### src/rtl/rgb_pwm_led_controller.sv
// NUM_LEDS-channel RGB PWM driver. Config writes land in shadow registers and are committed together at a PWM wrap.
// Blink support (blink_cnt / blink_phase) is compiled in only when RGB_BLINK_EN is defined.
module rgb_pwm_led_controller #(
    parameter int NUM_LEDS  = 3,
    parameter int PWM_WIDTH = 8,
    parameter int BLINK_DIV = 4,
    localparam int LED_W    = (NUM_LEDS > 1) ? $clog2(NUM_LEDS) : 1
) (
    input  logic                 clk,
    input  logic                 rst,
    input  logic                 cfg_valid,
    output logic                 cfg_ready,
    input  logic [LED_W-1:0]     cfg_led,
    input  logic [1:0]           cfg_color,
    input  logic                 cfg_blink,
    input  logic [PWM_WIDTH-1:0] cfg_duty,
    output logic                 cfg_err,
    output logic [NUM_LEDS-1:0]  red_out,
    output logic [NUM_LEDS-1:0]  green_out,
    output logic [NUM_LEDS-1:0]  blue_out
);

    localparam logic [LED_W:0] LED_LIMIT = NUM_LEDS[LED_W:0];

    logic [PWM_WIDTH-1:0] pwm_cnt_q, pwm_cnt_d;
    logic                 pending_q, pending_d;
    logic                 cfg_err_q, cfg_err_d;
    logic [1:0]           sh_color_q [NUM_LEDS];
    logic [1:0]           sh_color_d [NUM_LEDS];
    logic [PWM_WIDTH-1:0] sh_duty_q  [NUM_LEDS];
    logic [PWM_WIDTH-1:0] sh_duty_d  [NUM_LEDS];
    logic [1:0]           act_color_q[NUM_LEDS];
    logic [1:0]           act_color_d[NUM_LEDS];
    logic [PWM_WIDTH-1:0] act_duty_q [NUM_LEDS];
    logic [PWM_WIDTH-1:0] act_duty_d [NUM_LEDS];
    logic [NUM_LEDS-1:0]  red_q, red_d, green_q, green_d, blue_q, blue_d;
    logic [NUM_LEDS-1:0]  led_en;
    logic [NUM_LEDS-1:0]  led_on;
    logic                 wrap, accept, idx_ok, commit;

    // Handshake: a write transfers on any rising edge where cfg_valid and cfg_ready are both high;
    // cfg_ready drops for the rest of the period once a valid-index write is pending commit.
    assign cfg_ready = ~pending_q;
    assign cfg_err   = cfg_err_q;
    assign red_out   = red_q;
    assign green_out = green_q;
    assign blue_out  = blue_q;

    assign wrap   = (pwm_cnt_q == {PWM_WIDTH{1'b1}});
    assign accept = cfg_valid & cfg_ready;
    assign idx_ok = ({1'b0, cfg_led} < LED_LIMIT);
    assign commit = wrap & pending_q;

`ifdef RGB_BLINK_EN
    localparam int BC_W = (BLINK_DIV > 1) ? $clog2(BLINK_DIV) : 1;
    localparam logic [BC_W-1:0] BLINK_LAST = BC_W'(BLINK_DIV - 1);

    logic [BC_W-1:0] blink_cnt_q, blink_cnt_d;
    logic            blink_phase_q, blink_phase_d;
    logic            sh_blink_q [NUM_LEDS];
    logic            sh_blink_d [NUM_LEDS];
    logic            act_blink_q[NUM_LEDS];
    logic            act_blink_d[NUM_LEDS];

    always_comb begin
        blink_cnt_d   = blink_cnt_q;
        blink_phase_d = blink_phase_q;
        if (wrap) begin
            if (blink_cnt_q == BLINK_LAST) begin
                blink_cnt_d   = '0;
                blink_phase_d = ~blink_phase_q;
            end else begin
                blink_cnt_d = blink_cnt_q + BC_W'(1);
            end
        end
        for (int i = 0; i < NUM_LEDS; i++) begin
            sh_blink_d[i]  = sh_blink_q[i];
            act_blink_d[i] = commit ? sh_blink_q[i] : act_blink_q[i];
            if (accept && idx_ok && (cfg_led == LED_W'(i))) begin
                sh_blink_d[i] = cfg_blink;
            end
            led_en[i] = ~act_blink_q[i] | blink_phase_q;
        end
    end

    always_ff @(posedge clk or posedge rst) begin
        if (rst) begin
            blink_cnt_q   <= '0;
            blink_phase_q <= 1'b1;
            for (int i = 0; i < NUM_LEDS; i++) begin
                sh_blink_q[i]  <= 1'b0;
                act_blink_q[i] <= 1'b0;
            end
        end else begin
            blink_cnt_q   <= blink_cnt_d;
            blink_phase_q <= blink_phase_d;
            for (int i = 0; i < NUM_LEDS; i++) begin
                sh_blink_q[i]  <= sh_blink_d[i];
                act_blink_q[i] <= act_blink_d[i];
            end
        end
    end
`else
    // Without blink support every LED is steady; cfg_blink and BLINK_DIV are intentionally unused.
    logic unused_blink;
    assign unused_blink = cfg_blink ^ (BLINK_DIV == 0);
    assign led_en       = {NUM_LEDS{1'b1}};
`endif

    always_comb begin
        pwm_cnt_d = pwm_cnt_q + PWM_WIDTH'(1);
        pending_d = pending_q;
        cfg_err_d = accept & ~idx_ok;
        if (commit) begin
            pending_d = 1'b0;
        end else if (accept && idx_ok) begin
            pending_d = 1'b1;
        end
        for (int i = 0; i < NUM_LEDS; i++) begin
            sh_color_d[i]  = sh_color_q[i];
            sh_duty_d[i]   = sh_duty_q[i];
            act_color_d[i] = commit ? sh_color_q[i] : act_color_q[i];
            act_duty_d[i]  = commit ? sh_duty_q[i]  : act_duty_q[i];
            if (accept && idx_ok && (cfg_led == LED_W'(i))) begin
                sh_color_d[i] = cfg_color;
                sh_duty_d[i]  = cfg_duty;
            end
        end
    end

    // Outputs are computed from the current counter and registered, so they trail pwm_cnt by one cycle.
    always_comb begin
        led_on  = '0;
        red_d   = '0;
        green_d = '0;
        blue_d  = '0;
        for (int i = 0; i < NUM_LEDS; i++) begin
            led_on[i]  = (act_duty_q[i] > pwm_cnt_q) & led_en[i];
            red_d[i]   = led_on[i] & (act_color_q[i] == 2'b01);
            green_d[i] = led_on[i] & (act_color_q[i] == 2'b10);
            blue_d[i]  = led_on[i] & (act_color_q[i] == 2'b11);
        end
    end

    always_ff @(posedge clk or posedge rst) begin
        if (rst) begin
            pwm_cnt_q <= '0;
            pending_q <= 1'b0;
            cfg_err_q <= 1'b0;
            red_q     <= '0;
            green_q   <= '0;
            blue_q    <= '0;
            for (int i = 0; i < NUM_LEDS; i++) begin
                sh_color_q[i]  <= 2'b00;
                sh_duty_q[i]   <= '0;
                act_color_q[i] <= 2'b00;
                act_duty_q[i]  <= '0;
            end
        end else begin
            pwm_cnt_q <= pwm_cnt_d;
            pending_q <= pending_d;
            cfg_err_q <= cfg_err_d;
            red_q     <= red_d;
            green_q   <= green_d;
            blue_q    <= blue_d;
            for (int i = 0; i < NUM_LEDS; i++) begin
                sh_color_q[i]  <= sh_color_d[i];
                sh_duty_q[i]   <= sh_duty_d[i];
                act_color_q[i] <= act_color_d[i];
                act_duty_q[i]  <= act_duty_d[i];
            end
        end
    end

endmodule
### config.mk
export PLATFORM = asap7
export DESIGN_NAME = rgb_pwm_led_controller
export DESIGN_NICKNAME = d
export VERILOG_FILES = /design/src/rtl/rgb_pwm_led_controller.sv
export SDC_FILE = /design/constraint.sdc
export NUM_CORES = 1
export LEC_CHECK = 0
export BUFFER_PORTS_ARGS = -buffer_cell BUFx2_ASAP7_75t_R
export CAP_MARGIN = 5
export CORE_MARGIN = 1
export CORE_UTILIZATION = 25
export CORNER = BC
export CTS_BUF_LIST = BUFx4_ASAP7_75t_R BUFx8_ASAP7_75t_R
export DETAILED_ROUTE_END_ITERATION = 6
export SKIP_CTS_REPAIR_TIMING = 1
export SLEW_MARGIN = 25
export SYNTH_ARGS = -nofsm -noshare
export SYNTH_HDL_FRONTEND = slang
export SYNTH_SLANG_ARGS = --single-unit
export TNS_END_PERCENT = 1
### constraint.sdc
# times in ps, capacitances in fF
create_clock -name clk -period 345 [get_ports clk]
set_clock_uncertainty 5 [all_clocks]
set_input_delay 34.5 -clock clk [delete_from_list [all_inputs] [get_ports clk]]
set_output_delay 34.5 -clock clk [all_outputs]
set_load 1 [all_outputs]
Yosys cells after proc, flatten, opt, wreduce, memory -nomap -nowiden
Index checks and enable logic that the tools add are counted.
{"block": "totals", "reg_bits": 79, "n_memories": 0, "in_bits": 16, "latch_bits": 0, "ramBits": 0, "mem_bits_ro": 0}
{"block": "op_classes", "order_cmp": 4, "eq_ne": 12, "n_reduce_logical": 6, "n_mux": 2, "shift": 0, "n_div": 0, "mul": 0, "add_sub_neg": 1, "bitwise_logic": 14}
{"op": "> comparator 8 bit", "count": 3}
{"op": "== test 2 bit (second input constant)", "count": 7}
{"op": "AND 1 bit", "count": 12}
{"op": "adder 8 x 1 -> 8 bit (second input constant)", "count": 1}
{"op": "== test 2 x 1 -> 1 bit (second input constant)", "count": 4}
{"op": "== test 8 bit (second input constant)", "count": 1}
{"op": "logical AND 1 bit", "count": 4}
{"op": "logical NOT 2 bit", "count": 1}
{"op": "less-than comparator 2 bit (second input constant)", "count": 1}
{"op": "2-to-1 mux 1 bit", "count": 2}
{"op": "NOT 1 bit", "count": 2}
{"op": "nonzero test 2 bit", "count": 1}

Longest topological paths before layout
Gate-level depths: netlist of run 1.
{"block": "depth", "word_depth": 5, "depth_mapped": 8, "ltp_nobuf": 5}

Worst setup path after synthesis of run 1
OpenSTA, ideal clock, no wires.
{"block": "synth_path", "kind": "reg-to-reg", "startpoint": "reg pwm_cnt_q[0]", "endpoint": "reg act_duty_q[1] in the netlist's numbering", "stages_incl_launch_ff": 8, "period_less_slack_ps": 212.9, "required_ps": 325.3, "arrival_time_ps": 193.2, "path_slack_ps": 132.1, "n_path_buf": 3, "setup_ps": 14.7, "path_cell_list": "DFFASRHQNx1 BUFx4f OR5x1 OR3x2 NOR3x1 BUFx6f BUFx4f OA21x2"}
{"block": "synth_between", "elab_chain_cells": 2}
{"element": "start: declaration", "line": "25", "rtl": "logic [PWM_WIDTH-1:0] pwm_cnt_q, pwm_cnt_d;"}
{"element": "start signal: assignment", "line": "160", "rtl": "pwm_cnt_q <= pwm_cnt_d;"}
{"element": "== test 8 bit", "line": "49", "rtl": "assign wrap = (pwm_cnt_q == {PWM_WIDTH{1'b1}});"}
{"element": "AND 1 bit", "line": "52", "rtl": "assign commit = wrap & pending_q;"}
{"element": "end signal: indexed assignment", "line": "170", "rtl": "act_duty_q[i] <= act_duty_d[i];"}
{"element": "end: declaration", "line": "34", "rtl": "logic [PWM_WIDTH-1:0] act_duty_q [NUM_LEDS];"}
Every way passes these cells.
A chain may end at the register's enable or synchronous reset.

Worst setup path after layout of run 1
{"block": "layout_path", "startpoint": "reg pwm_cnt_q[0]", "endpoint": "reg act_duty_q[9] in the netlist's numbering"}
Same word-level chain as after synthesis.

==> results.cfg, run 1 <==
[synthesis]
ys_warn_count = 1
synth.most_common_cell = DFFASRHQNx1
synth_commonest_cells = DFFASRHQNx1, NAND2x1, OA21x2
avgSynthCellArea_sq_um = 0.162
synthCells = 351
async_reset_ff_frac = 1.00
synthXorXnorAreaFrac = 0.0678
ys_seq_area_frac = 0.527
synth_comb_area_leader = compound AO/OA/AOI/OAI gates
syn_area_sq_um = 56.8
synthFlopType = DFFASRHQNx1
ys_types = 32
synth-seq-cells = 79
synth_top_area_share = 0.527
synthAdderAreaFrac = 0.00693
synthSimpleGateAreaFrac = 0.166
synth_area_leaders = DFFASRHQNx1, OA21x2, NAND2x1, XNOR2x2, AOI21x1
yosysTopAreaCell = DFFASRHQNx1
synth_compound_area_frac = 0.174

[grt]
grt_pass1_wl_mm = 1.59
gr-total-overflow = 0
grt_usage = 0.0431
grt_max_degree = 66
first_global_vias = 3197

[power_and_ir_drop]
power.total_mw = 0.463
power.internal_mw = 0.321
swShare = 0.306
cellPowerDensity_nw_per_um2 = 6970
clockPowerShare = 0.444
p_seq_frac = 0.502
ir_drop_mv = 1.82
combPwrFrac = 0.054
power_switching_mw = 0.142
power_leakage_nw = 34.3

[finish]
utilization = 0.298
num_antenna_cells = 0
fillCellCount = 1012
drive_gt1_frac = 0.357
area_growth_pct = 16.9
regArea_sq_um = 29.9
multi_input_area_sq_um = 23.5
num-nets-final = 482

[die]
die_h_microns = 17.1
std_cell_rows = 55
io_pins = 27
core_area_sq_um = 223
dieArea_sq_um = 291
start_util = 0.255
die_x_microns = 17.1

[routing]
ant_nets = 0
post_drt_via_cell_ratio = 5.79
drtIter0Drc = 73
wl_microns = 956
vias = 3364
drc = 0
dr.pass1.iters = 3
wl_per_cell_microns = 1.65

[worst_setup_path]
r2r_cells = 5
crit_fanout = 31
end_kind = flip-flop
critPathRequiredTime_ps = 375
r2r-start = pwm_cnt_q[0]$_DFF_PP0_
cp-start-kind = flip-flop
arrival_ps = 285
path_class = reg -> reg
worstReg2RegEnd = act_duty_q[9]$_DFFE_PP0P_
rrSetupSlack_ps = 90

[timing]
tns_ps = 0
maxSlewViolCount = 0
fin_crit_sh = 0.739
hold_viol_final = 0
worstMarginPinSlew_ps = 152
setup_violations = 0
fmax_mhz = 3920
post-route-min-period_ps = 255
slew_headroom = 0.524
rsz0062_at_grt = false

[clock_network]
cts_tree = done
root_buffer = BUFx4
path_clk_slew_ps = 19
clock_latency_ps = 49
cts_made_buffers = 9
h-tree-depth = 3
cts_buffer_depth = 2
clock-sinks = 79

[outcome]
outcome = finished, final reports clean

[hold_path]
hp-start = cfg_led[1]
hold_path_depth = 4
holdCritPathClass = in -> reg
worstHoldEndpoint = pending_q$_DFFE_PP0P_

[run]
maxCapViolations = 0

[place]
routabilityCongestion = 0.554
dpl.hpwl_microns = 707
io_buffers = 25
[sequential cells by signal, indices dropped and copies added, names as in the netlist]
name / cells
act_color_q: 6
cfg_err: 1
red_out: 3
pending_q: 1
sh_color_q: 6
pwm_cnt_q: 8
blue_out: 3
green_out: 3
act_duty_q: 24
sh_duty_q: 24
[power groups by stage]
stage | logic [mW] | registers (mW) | clock network (mW)
floorplan | 0.0141 | 0.240 | 0
global route | 0.0270 | 0.232 | 0.219
CTS | 0.0213 | 0.232 | 0.209
finish | 0.0249 | 0.232 | 0.206
global placement | 0.0210 | 0.239 | 0
detailed placement | 0.0213 | 0.239 | 0
[layout make-up]
type | instances | area share
multi-input combinational | 218 | 0.354
inverter | 36 | 0.0239
clock inverter | 6 | 0.00637
clock buffer | 10 | 0.0165
timing repair buffer | 43 | 0.0478
tap | 110 | 0.0483
tie | 79 | 0.0520
sequential | 79 | 0.451
[how the worst max path moves through the flow]
stage / startpoint / end / slack, ps / cells after the start
finish: pwm_cnt_q[0]$_DFF_PP0_ / act_duty_q[9]$_DFFE_PP0P_ / 90 / 5
floorplan: pwm_cnt_q[0]$_DFF_PP0_ / act_duty_q[1]$_DFFE_PP0P_ / 132 / 7
detailed placement: pwm_cnt_q[0]$_DFF_PP0_ / act_duty_q[9]$_DFFE_PP0P_ / 98 / 5
global route: pwm_cnt_q[0]$_DFF_PP0_ / act_duty_q[18]$_DFFE_PP0P_ / 85 / 6
CTS: pwm_cnt_q[0]$_DFF_PP0_ / act_duty_q[9]$_DFFE_PP0P_ / 94 / 5
global placement: pwm_cnt_q[0]$_DFF_PP0_ / act_duty_q[1]$_DFFE_PP0P_ / 101 / 5
[logic make-up (layout without fill, tap and decap cells)]
family / Yosys count / after routing
buf+inv: 53 / 95
xor+xnor: 24 / 24
flops: 79 / 79
simple gates: 104 / 104
compound gates: 87 / 87
other cells: 1 / 79
fa+ha+maj: 3 / 3
[routing by layer]
layer  track usage  share of wire  vias up  routed length, microns
M7               0              0        -                       0
M2          0.0981           0.43     1940                     408
M6               0              0        0                       0
M5          0.0188          0.035        0                      33
M1               -              -     1303                       -
M4          0.0151          0.049       28                      47
M3          0.0809           0.49       93                     466
[per-stage QoR]
stage                     area (sq um)  cells  hold slack, ps  setup WS [ps]
after floorplan                   60.2    429            25.7            132
after global placement            63.8    550            35.7            101
after detailed placement          63.8    550            36.6           98.0
after CTS                         65.3    566           -12.2           94.3
after global routing              66.4    581            2.44           84.6
final                             66.4    581            5.10           89.9
[layout by cell type (no fill, tap or decap), types with 5 or more instances in the layout]
cell,instances
AOI21x1,16
OAI22x1,5
XOR2x2,7
OA21x2,49
AND4x1,9
INVx2,5
AND2x2,19
DFFASRHQNx1,79
BUFx4,9
OR3x1,5
XNOR2x2,17
OA211x2,6
TIEHIx1,79
NAND2x1,57
INVx1,35
BUFx2,40
[critical path, cell delays in order, from the launching register on]
cell	delay (ps)
DFFASRHQNx1	69
OR5x1	46
OR3x2	32
NOR3x1	13
BUFx3	32
OA21x2	26
No activity file was read; power rests on OpenSTA's default activity.
==> inputs of run 2 (changes only) <==
--- a/config.mk
+++ b/config.mk
@@ -5,6 +5,7 @@
 export SDC_FILE = /design/constraint.sdc
 export NUM_CORES = 1
 export LEC_CHECK = 0
+export ABC_AREA = 1
 export BUFFER_PORTS_ARGS = -buffer_cell BUFx2_ASAP7_75t_R
 export CAP_MARGIN = 5
 export CORE_MARGIN = 1
==> constraint.sdc (replaced) <==
# times in ps, capacitances in fF
create_clock -name clk -period 250 [get_ports clk]
set_clock_uncertainty 5 [all_clocks]
set_input_delay 25 -clock clk [delete_from_list [all_inputs] [get_ports clk]]
set_output_delay 25 -clock clk [all_outputs]
set_load 1 [all_outputs]
==> results.cfg, run 2 <==
[synthesis]
synth_commonest_cells = INVx1, DFFASRHQNx1, NOR2x1
synthCells = 474
synth_area_leaders = DFFASRHQNx1, NOR3x2, NOR2x2, NOR2x1, AOI21x1
yosysTopAreaCell = DFFASRHQNx1
synth.most_common_cell = INVx1
syn_area_sq_um = 74.0
synthFlopType = DFFASRHQNx1
ys_seq_area_frac = 0.405
avgSynthCellArea_sq_um = 0.156
ys_types = 31
synth_top_area_share = 0.405
async_reset_ff_frac = 1.00
synth-seq-cells = 79
ys_warn_count = 1

[die]
die_x_microns = 19.2
io_pins = 27
std_cell_rows = 63
core_area_sq_um = 292
start_util = 0.253
dieArea_sq_um = 369
die_h_microns = 19.2

[clock_network]
cts_tree = done
root_buffer = BUFx4
cts_made_buffers = 9
clock_latency_ps = 48
cts_buffer_depth = 2
clock-sinks = 79
h-tree-depth = 3
path_clk_slew_ps = 18

[finish]
area_growth_pct = 14.2
final_common_cell = INVx1
fillCellCount = 1334
num-nets-final = 622
final_cell_mix = INVx1, DFFASRHQNx1, TIEHIx1
largest_registers = act_duty_q x24, sh_duty_q x24, pwm_cnt_q x8
num_antenna_cells = 0
drive_gt1_frac = 0.315

[timing]
maxSlewViolCount = 0
hold_viol_final = 1
fmax_mhz = 4740
post-route-min-period_ps = 211
setup_ws_ps = 39.1
fin_hold_ws_ps = -0.478
fin_crit_sh = 0.844
setup_violations = 0
worstMarginPinSlew_ps = 112
slew_headroom = 0.651
rsz0062_at_grt = false
tns_ps = 0

[worst_setup_path]
cp-start-kind = flip-flop
end_kind = flip-flop
cpPeakStageDelay_ps = 64
arrival_ps = 240
r2r_cells = 5
critPathCapture = act_duty_q[20]$_DFFE_PP0P_
crit_path_start = pwm_cnt_q[7]$_DFF_PP0_
critPathRequiredTime_ps = 279
cp_cell_sequence = INVx1 > NAND3x2 > BUFx3 > NOR3x2 > NOR2x2
crit_fanout = 8
path_class = reg -> reg
worstReg2RegEnd = act_duty_q[20]$_DFFE_PP0P_
slowest_stage = DFFASRHQNx1
r2r-start = pwm_cnt_q[7]$_DFF_PP0_
rrSetupSlack_ps = 39

[routing]
ant_nets = 0
dr.pass1.iters = 4
drc = 0
drtIter0Drc = 42
vias = 3893
wl_mm = 1.05
post_drt_via_cell_ratio = 5.29
wl_per_cell_microns = 1.43

[grt]
grt_usage = 0.0392
gr-total-overflow = 0
grt_pass1_wl_mm = 1.84
grt_max_degree = 49
first_global_vias = 3815

[power_and_ir_drop]
power_leakage_nw = 39.7
ir_drop_mv = 3.96
power.total_mw = 1.06
cellPowerDensity_nw_per_um2 = 12600

[run]
maxCapViolations = 0

[place]
routabilityCongestion = 0.510
io_buffers = 25
dpl.hpwl_microns = 819
place_ws_ps = 41.0

[hold_path]
holdCritPathClass = in -> async

[outcome]
violations = negative hold slack
outcome = finished, violations left
run 2: cell count changes in the layout (fill, tap and decap cells not counted), moves of 15 or more:
cell,previous run,this run
INVx1,35,91
AND2x2,19,4
NAND2x1,57,33
NOR2x1,3,48
NOR3x2,0,30
OA21x2,49,3
AOI21x1,16,35
AO21x1,1,31
NOR2x2,0,33
run 2: cell families after synthesis:
family,Yosys count,share of synthesized area
AND/OR/NAND/NOR,163,0.316
buffers and inverters,122,0.106
AO/OA/AOI/OAI,80,0.114
flip-flops,79,0.405
XOR/XNOR,19,0.0412
adder cells (fa/ha/maj),10,0.0177
other,1,0.000591
run 2: layout make-up:
cell class	instances	area, sq um	share of cell area
tie cells	79	3.46	0.0409
well taps	126	3.67	0.0435
clock inverters	4	0.277	0.00328
inverters	96	4.32	0.0510
flip-flops and latches	79	29.9	0.354
multi-input cells	272	36.2	0.428
clock buffers	11	1.12	0.0133
repair buffers	69	5.60	0.0662
run 2: layer usage:
layer,wire length [microns],part of all wire,vias up,track usage
M5,22,0.021,0,0.0113
M3,529,0.50,84,0.0779
M7,0,0,-,0
M2,455,0.43,2189,0.0910
M1,-,-,1593,-
M4,46,0.044,27,0.0114
M6,0,0,0,0
run 2: critical path, delay by kind of cell (launching register included):
family	cells	cell delay, ps
flip-flops	1	64
buffers and inverters	2	71
AND/OR/NAND/NOR	3	52
run 2: metrics by stage:
step / util / instances / area, sq um
5_1_grt: 0.289 / 736 / 84.5
3_5_place_dp: 0.278 / 696 / 81.3
2_1_floorplan: - / 552 / 77.4
6_report: 0.289 / 736 / 84.5
3_3_place_gp: 0.278 / 696 / 81.3
4_1_cts: 0.283 / 711 / 82.7
run 2: worst min-delay path by stage:
stage | from | slack [ps] | depth (start not counted) | to
2_1_floorplan | cfg_led[0] | 19 | 1 | cfg_err$_DFF_PP0_
3_3_place_gp | cfg_led[1] | 35 | 2 | cfg_err$_DFF_PP0_
3_5_place_dp | cfg_led[0] | 35 | 2 | cfg_err$_DFF_PP0_
4_1_cts | cfg_led[1] | -18 | 2 | cfg_err$_DFF_PP0_
5_1_grt | rst | 2 | 3 | cfg_err$_DFF_PP0_
6_report | rst | -0.5 | 3 | cfg_err$_DFF_PP0_
run 2: report_power, final:
part / switching, mW / leakage, nW / internal (mW)
sequential: 0.0380 / 8.42 / 0.447
combinational: 0.202 / 30.2 / 0.102
clock: 0.163 / 1.02 / 0.112
==> inputs of run 3 (changes only) <==
==> constraint.sdc (replaced) <==
# times in ps, capacitances in fF
create_clock -name clk -period 170 [get_ports clk]
set_clock_uncertainty 5 [all_clocks]
set_input_delay 17 -clock clk [delete_from_list [all_inputs] [get_ports clk]]
set_output_delay 17 -clock clk [all_outputs]
set_load 1 [all_outputs]
==> results.cfg, run 3 (synthesis gave the netlist of run 2 again) <==
[outcome]
outcome = finished, violations left
violations = negative setup slack

[timing]
rsz0062_at_grt = true
fmax_mhz = 4920
worstMarginPinSlew_ps = 74.9
setup_violations = 41
setup_ws_ps = -33.1
fin_crit_sh = 1.19
maxSlewViolCount = 0
slew_headroom = 0.766
tns_ps = -1009
hold_viol_final = 0
post-route-min-period_ps = 203
fin_hold_ws_ps = 5.43

[run]
maxCapViolations = 0

[finish]
final_cell_area_sq_um = 92.0
utilization = 0.315
final_common_cell = INVx1
num-nets-final = 687
fillCellCount = 1286
area_growth_pct = 24.3
drive_gt1_frac = 0.386
largest_registers = act_duty_q x24, sh_duty_q x24, pwm_cnt_q x8
num_antenna_cells = 0
final_cell_mix = INVx1, DFFASRHQNx1, TIEHIx1
instances_no_fill = 802

[routing]
wl_m4_microns = 65
post_drt_via_cell_ratio = 5.24
wl_mm = 1.17
vias = 4199
ant_nets = 0
drc = 0
drtIter0Drc = 61
wl_per_cell_microns = 1.46
wl_m3_microns = 576
dr.pass1.iters = 4
wl_m2_microns = 503

[power_and_ir_drop]
power.total_mw = 1.64
cellPowerDensity_nw_per_um2 = 17800
ir_drop_mv = 5.71
power_leakage_nw = 51.0

[die]
die_x_microns = 19.2
dieArea_sq_um = 369
std_cell_rows = 63
start_util = 0.253
io_pins = 27
die_h_microns = 19.2
core_area_sq_um = 292

[clock_network]
cts_buffer_depth = 2
clock_latency_ps = 49
cts_made_buffers = 9
root_buffer = BUFx4
h-tree-depth = 3
path_clk_slew_ps = 20
cts_tree = done
clock-sinks = 79

[worst_setup_path]
path_class = reg -> reg
cp-start-kind = flip-flop
arrival_ps = 234
critPathRequiredTime_ps = 201
r2r_cells = 8
worstReg2RegEnd = act_duty_q[16]$_DFFE_PP0P_
crit_path_start = pwm_cnt_q[0]$_DFF_PP0_
crit_fanout = 15
r2r-start = pwm_cnt_q[0]$_DFF_PP0_
end_kind = flip-flop
rrSetupSlack_ps = -33
critPathCapture = act_duty_q[16]$_DFFE_PP0P_

[place]
place_ws_ps = -21.9
placed_cells = 731
dpl_cell_area_sq_um = 85.4
io_buffers = 25
dpl.hpwl_microns = 908
routabilityCongestion = 0.523

[hold_path]
holdCritPathClass = in -> async

[grt]
gr-total-overflow = 0
grt_usage = 0.0410
grt_pass1_wl_mm = 1.90
grt_max_degree = 49
first_global_vias = 3722
-- run 3: changes by cell type in the layout (fill, tap and decap cells not counted), sizes merged --
cell / delta
BUF: +64
INV: +2
-- run 3: power breakdown --
group | switching, mW | internal [mW] | leakage [nW]
sequential | 0.0545 | 0.657 | 8.42
combinational | 0.311 | 0.171 | 41.3
clock | 0.272 | 0.176 | 1.23
total | 0.638 | 1.00 | 51.0
-- run 3: per-layer routing --
layer  global-route usage  vias up  part of all wire
M6                      0        0                 0
M1                      -     1723                 -
M7                      0        -                 0
M5                 0.0147        0             0.022
M3                 0.0762      130              0.49
M4                0.00876       24             0.055
M2                  0.102     2322              0.43
-- run 3: cell type report --
type	count	area, sq um	share of cell area
clock buffer	10	1.09	0.0119
clock inverter	6	0.525	0.00570
inverter	96	4.32	0.0469
multi-input combinational	272	36.4	0.396
sequential	79	29.9	0.325
tap	126	3.67	0.0399
tie	79	3.46	0.0376
timing repair buffer	134	12.6	0.137
-- run 3: worst min path at each step --
stage	startpoint	endpoint	cells past startpoint
2_1_floorplan	cfg_led[0]	cfg_err$_DFF_PP0_	1
3_3_place_gp	rst	sh_color_q[1]$_DFFE_PP0P_	2
3_5_place_dp	rst	sh_color_q[1]$_DFFE_PP0P_	2
4_1_cts	rst	sh_color_q[1]$_DFFE_PP0P_	2
5_1_grt	rst	act_color_q[0]$_DFFE_PP0P_	5
6_report	rst	sh_color_q[1]$_DFFE_PP0P_	5
-- run 3: critical path, stage by stage (launching register included) --
cell	delay (ps)
DFFASRHQNx1	50
NOR2x2	15
NAND3x2	18
NOR3x2	16
NAND3x2	21
BUFx24	23
BUFx3	18
NOR3x2	9
NOR2x2	8
